### src/rtl/tape_mem.sv
// Parametrised tape memory: hardware zero-fill sweep, single-cycle INC/DEC read-modify-write,
// and a registered response carrying a zero flag for loop tests.
module tape_mem #(
    parameter int unsigned AW = 8,
    parameter int unsigned DW = 8
) (
    input  logic          clk,
    input  logic          rst_n,
    input  logic          i_req_valid,
    output logic          o_req_ready,
    input  logic [2:0]    i_req_op,
    input  logic [AW-1:0] i_req_addr,
    input  logic [DW-1:0] i_req_wdata,
    output logic          o_rsp_valid,
    output logic [DW-1:0] o_rsp_data,
    output logic          o_rsp_zero,
    output logic          o_busy
);

    localparam int unsigned Depth = 2 ** AW;

    localparam logic [2:0] OpRead  = 3'd0;
    localparam logic [2:0] OpWrite = 3'd1;
    localparam logic [2:0] OpInc   = 3'd2;
    localparam logic [2:0] OpDec   = 3'd3;
    localparam logic [2:0] OpClear = 3'd4;

    typedef enum logic {StClear, StIdle} state_e;

    state_e        r_state, w_state_next;
    logic [AW-1:0] r_clr_ptr, w_clr_ptr_next;
    logic [DW-1:0] r_mem [Depth];

    logic          w_accept;
    logic          w_we;
    logic [AW-1:0] w_waddr;
    logic [DW-1:0] w_wdata;
    logic [DW-1:0] w_rd_data;
    logic          w_rsp_fire;
    logic [DW-1:0] w_rsp_value;

    logic          r_rsp_valid;
    logic [DW-1:0] r_rsp_data;
    logic          r_rsp_zero;

    assign o_req_ready = (r_state == StIdle);
    assign o_busy      = (r_state == StClear);
    assign w_accept    = i_req_valid && o_req_ready;
    assign w_rd_data   = r_mem[i_req_addr];

    assign o_rsp_valid = r_rsp_valid;
    assign o_rsp_data  = r_rsp_data;
    assign o_rsp_zero  = r_rsp_zero;

    always_comb begin
        w_state_next   = r_state;
        w_clr_ptr_next = r_clr_ptr;
        w_we           = 1'b0;
        w_waddr        = i_req_addr;
        w_wdata        = i_req_wdata;
        w_rsp_fire     = 1'b0;
        w_rsp_value    = w_rd_data;
        unique case (r_state)
            StClear: begin
                w_we           = 1'b1;
                w_waddr        = r_clr_ptr;
                w_wdata        = '0;
                // Pointer wraps to 0 on the last address, leaving it ready for the next sweep.
                w_clr_ptr_next = r_clr_ptr + AW'(1);
                if (r_clr_ptr == '1) begin
                    w_state_next = StIdle;
                end
            end
            StIdle: begin
                if (w_accept) begin
                    case (i_req_op)
                        OpRead: begin
                            w_rsp_fire = 1'b1;
                        end
                        OpWrite: begin
                            w_we        = 1'b1;
                            w_rsp_fire  = 1'b1;
                            w_rsp_value = i_req_wdata;
                        end
                        OpInc: begin
                            w_we        = 1'b1;
                            w_wdata     = w_rd_data + DW'(1);
                            w_rsp_fire  = 1'b1;
                            w_rsp_value = w_wdata;
                        end
                        OpDec: begin
                            w_we        = 1'b1;
                            w_wdata     = w_rd_data - DW'(1);
                            w_rsp_fire  = 1'b1;
                            w_rsp_value = w_wdata;
                        end
                        OpClear: begin
                            w_state_next = StClear;
                        end
                        default: ;
                    endcase
                end
            end
            default: ;
        endcase
    end

    always_ff @(posedge clk or negedge rst_n) begin
        if (!rst_n) begin
            r_state     <= StClear;
            r_clr_ptr   <= '0;
            r_rsp_valid <= 1'b0;
            r_rsp_data  <= '0;
            r_rsp_zero  <= 1'b0;
        end else begin
            r_state     <= w_state_next;
            r_clr_ptr   <= w_clr_ptr_next;
            r_rsp_valid <= w_rsp_fire;
            if (w_rsp_fire) begin
                r_rsp_data <= w_rsp_value;
                r_rsp_zero <= (w_rsp_value == '0);
            end
        end
    end

    // Storage has no reset; the sweep zeroes it.
    always_ff @(posedge clk) begin
        if (w_we) begin
            r_mem[w_waddr] <= w_wdata;
        end
    end

endmodule

### config.mk
export PLATFORM = ihp-sg13g2
export DESIGN_NAME = tape_mem
export DESIGN_NICKNAME = d
export VERILOG_FILES = /design/src/rtl/tape_mem.sv
export SDC_FILE = /design/constraint.sdc
export NUM_CORES = 2
export LEC_CHECK = 0
export BUFFER_PORTS_ARGS = -buffer_cell sg13g2_buf_2
export CAP_MARGIN = 30
export CORE_ASPECT_RATIO = 1.1
export CORE_MARGIN = 20
export CORE_UTILIZATION = 40
export DETAILED_ROUTE_END_ITERATION = 8
export PLACE_DENSITY = 0.56
export SLEW_MARGIN = 10
export SYNTH_ARGS = -nofsm -noshare
export SYNTH_HDL_FRONTEND = slang
export SYNTH_SLANG_ARGS = --single-unit
### constraint.sdc
create_clock -name clk -period 3.5 [get_ports clk]
set_input_delay 0.175 -clock clk [delete_from_list [all_inputs] [get_ports clk]]
set_output_delay 0.175 -clock clk [all_outputs]
set_load 0.02 [all_outputs]
==> flow_summary.toml <==
[sta]
max_slew_margin_pct = 70.1
hold_viol_final = 0
drv_slew = 0
holdWs_ns = 0.237
fin_tns_setup_ns = 0
tightest_slew_ns = 0.749
min_period_ns = 3.33
drv_fanout = 0
setup_viol = 0
fmax_mhz = 300
rsz0062_at_grt = "no"
fin_crit_sh_pct = 95.3
fin_skew_ns = 0.0293

[pwr]
power.density_nw_per_um2 = 284
ir_worst_vdd_mv = 14.2
p_leak_nw = 16900

[global_routing]
grt_pass1_vias = 75100
grt_overflow = 0
antenna_found_initial = 7
grt_max_degree = 9
grt_pass1_wl_um = 648000
grt_use_total_pct = 10.9

[setup_path]
cp.depth = 21
endpoint = "r_mem[80][6]$_DFFE_PP_"
cp.required_ns = 3.80
slowest_stage = "or4_1"
timing.rr.end = "r_mem[80][6]$_DFFE_PP_"
regToRegSetupSlack_ns = 0.30
arrival_ns = 3.63
crit_chain = "buf_2, buf_8, buf_8, buf_1, buf_2, mux4_1, mux2_1, nand2_1, a221oi_1, a221oi_1, or4_1, nor4_2, a22oi_1, xnor2_1, mux2_2, nand2_2, buf_8, buf_16, buf_2, buf_1, o21ai_1"
path_class = "in -> reg"
cp_max_fo = 8
cp-start-kind = "input port"
slowest_delay_ns = 0.29
crit_path_start = "i_req_addr[2]"
timing.rr.start = "r_mem[211][1]$_DFFE_PP_"
critical-path-top-delay-family = "buffers and inverters"
path_buf_inv = 9
end_kind = "flip-flop"
rr_worst_depth = 17

[finish]
final_cell_mix = "dfrbpq_1, tiehi, nand2_1"
area_growth_pct = 16.5
post-route-util_pct = 46.8
layout_commonest_cell = "dfrbpq_1"
final_cell_area_um2 = 218000
final_cells = 11700
drive_gt1_share_pct = 9.64
nets = 11700
antenna_cells = 0

[synth]
synthFlopType = "dfrbpq_1"
yosys-top-cells-area = "dfrbpq_1, mux4_1, o21ai_1"
synth_seq_cells = 2067
syn_inst = 8948
synth_cell_type_count = 41
synthesis.area_um2 = 187000
avgSynthCellArea_um2 = 20.9
yosysWarnings = 1
synth_top_area_share_pct = 54.1
seq_area_frac_synth_pct = 54.1
yosysTopAreaCell = "dfrbpq_1"

[die]
taps = 0
die_w_um = 692
die_area_um2 = 524000
row_count = 189
die-height_um = 757
ios = 34
core_area_um2 = 466000
start_util_pct = 40.2

[clock_tree]
clk_path_buf_depth = 4
postCtsSetupRepairBufs = 0
cts_tree = "built"
clock_sinks = 2067
cts_root_buf = "buf_16"
cts_buffers = 332
clk-insertion-delay-late_ns = 0.45
clkTransAtPathRegs_ns = 0.02
h-tree-depth = 6

[hold_path]
hold_path_class = "in -> reg"

[status]
outcome = "finished, final reports clean"

[drt]
drt-vias-per-instance = 6.29
wire_per_inst_um = 39.3
wirelength_um = 461000
wl_metal4_um = 22300
dr.pass1.iters = 5
route.detailed.drc = 0
drtIter0Drc = 4661
metal2_length_um = 224000
ant_nets = 0
dr_wl_metal3_um = 212000
vias = 73800

[placed_design]
placed_area_um2 = 202000
hpwlAfterDp_um = 361000
gp_congestion = 0.522
dpl.cell_count = 11400
io_buffers = 33

[flow_run]
max_cap_violations = 0
==> worst min path at each step <==
stage | slack [ns] | end | start | depth (start not counted)
after detailed placement | 0.27 | r_mem[175][0]$_DFFE_PP_ | r_mem[175][0]$_DFFE_PP_ | 2
final | 0.24 | o_rsp_zero$_DFFE_PN0P_ | i_req_wdata[5] | 7
after global routing | 0.05 | o_rsp_zero$_DFFE_PN0P_ | i_req_wdata[5] | 7
after floorplan | 0.26 | r_mem[106][6]$_DFFE_PP_ | r_mem[106][6]$_DFFE_PP_ | 2
after global placement | 0.27 | r_mem[251][1]$_DFFE_PP_ | r_mem[251][1]$_DFFE_PP_ | 2
after CTS | 0.02 | o_rsp_zero$_DFFE_PN0P_ | i_req_wdata[5] | 7
==> cell usage after synthesis, types with 24 or more instances <==
library cell  instances
buf_1               604
buf_2               164
nand2b_1            131
buf_4                71
o21ai_1            1656
buf_8               169
mux2_1              673
nor3_1               24
nor2_1              178
mux4_1              477
nand3_1             273
buf_16              133
inv_1                34
and2_1               28
nor2b_1              29
a22oi_1              69
a221oi_1             51
nand2_1            1935
a21oi_1              52
dfrbpq_1           2067
==> through the flow <==
stage	worst slack, ns	total power (W)
finish	0.166	0.0619
global route	0.114	0.0632
CTS	0.109	0.0618
detailed placement	-0.494	0.0398
global placement	-0.209	0.0397
floorplan	1.08	0.0380
==> repair_timing <==
action	CTS	global route
setup endpoints to repair	0	28
hold buffers	4	0
resized for setup	0	4
endpoints found under the hold margin	5	0
==> cell families after synthesis <==
kind of cell	after synthesis	synth area share (%)
compound gates	1836	9.14
xor+xnor	15	0.116
mux	1152	16.3
buf+inv	1179	9.17
other cells	1	0.00388
simple gates	2698	11.2
flops	2067	54.1
==> where the power goes <==
part           internal (W)  switching (W)
Clock                0.0147        0.00756
Combinational       0.00208        0.00306
Sequential           0.0340       0.000484
Total                0.0508         0.0111
==> layout make-up <==
cell class              count  area [µm²]
repair buffers           1525       16900
clock buffers             354       16100
multi-input cells        5701       68600
fillers                 26200      248000
tie cells                2048       14900
flip-flops and latches   2067      101000
inverters                  38         221
==> flip-flops by register name (all words and copies together), names as in the netlist <==
signal	cells
o_rsp_data	8
o_rsp_valid	1
r_clr_ptr	8
o_req_ready	1
o_rsp_zero	1
r_mem	2048
==> worst register-to-register path, stage delays in order (launching register included) <==
cell and delay [ns]:
dfrbpq_1 0.18, nand2b_1 0.07, o21ai_1 0.19, a21oi_1 0.36, a221oi_1 0.18, a221oi_1 0.29
buf_4 0.19, a22oi_1 0.12, nor4_2 0.24, a22oi_1 0.14, xnor2_1 0.12, mux2_2 0.13
nand2_2 0.13, buf_8 0.16, buf_16 0.09, buf_2 0.17, buf_1 0.16, o21ai_1 0.11
==> metal layers <==
metal   GRT usage, %  vias to the layer above  share of wire (%)
Metal1             -                    36600                  -
Metal4         0.666                      124                4.8
Metal2          24.9                    34900                 49
Metal5         0.209                        -               0.66
Metal3          18.5                     2160                 46
Note: power is estimated with default switching activity, not from simulation.
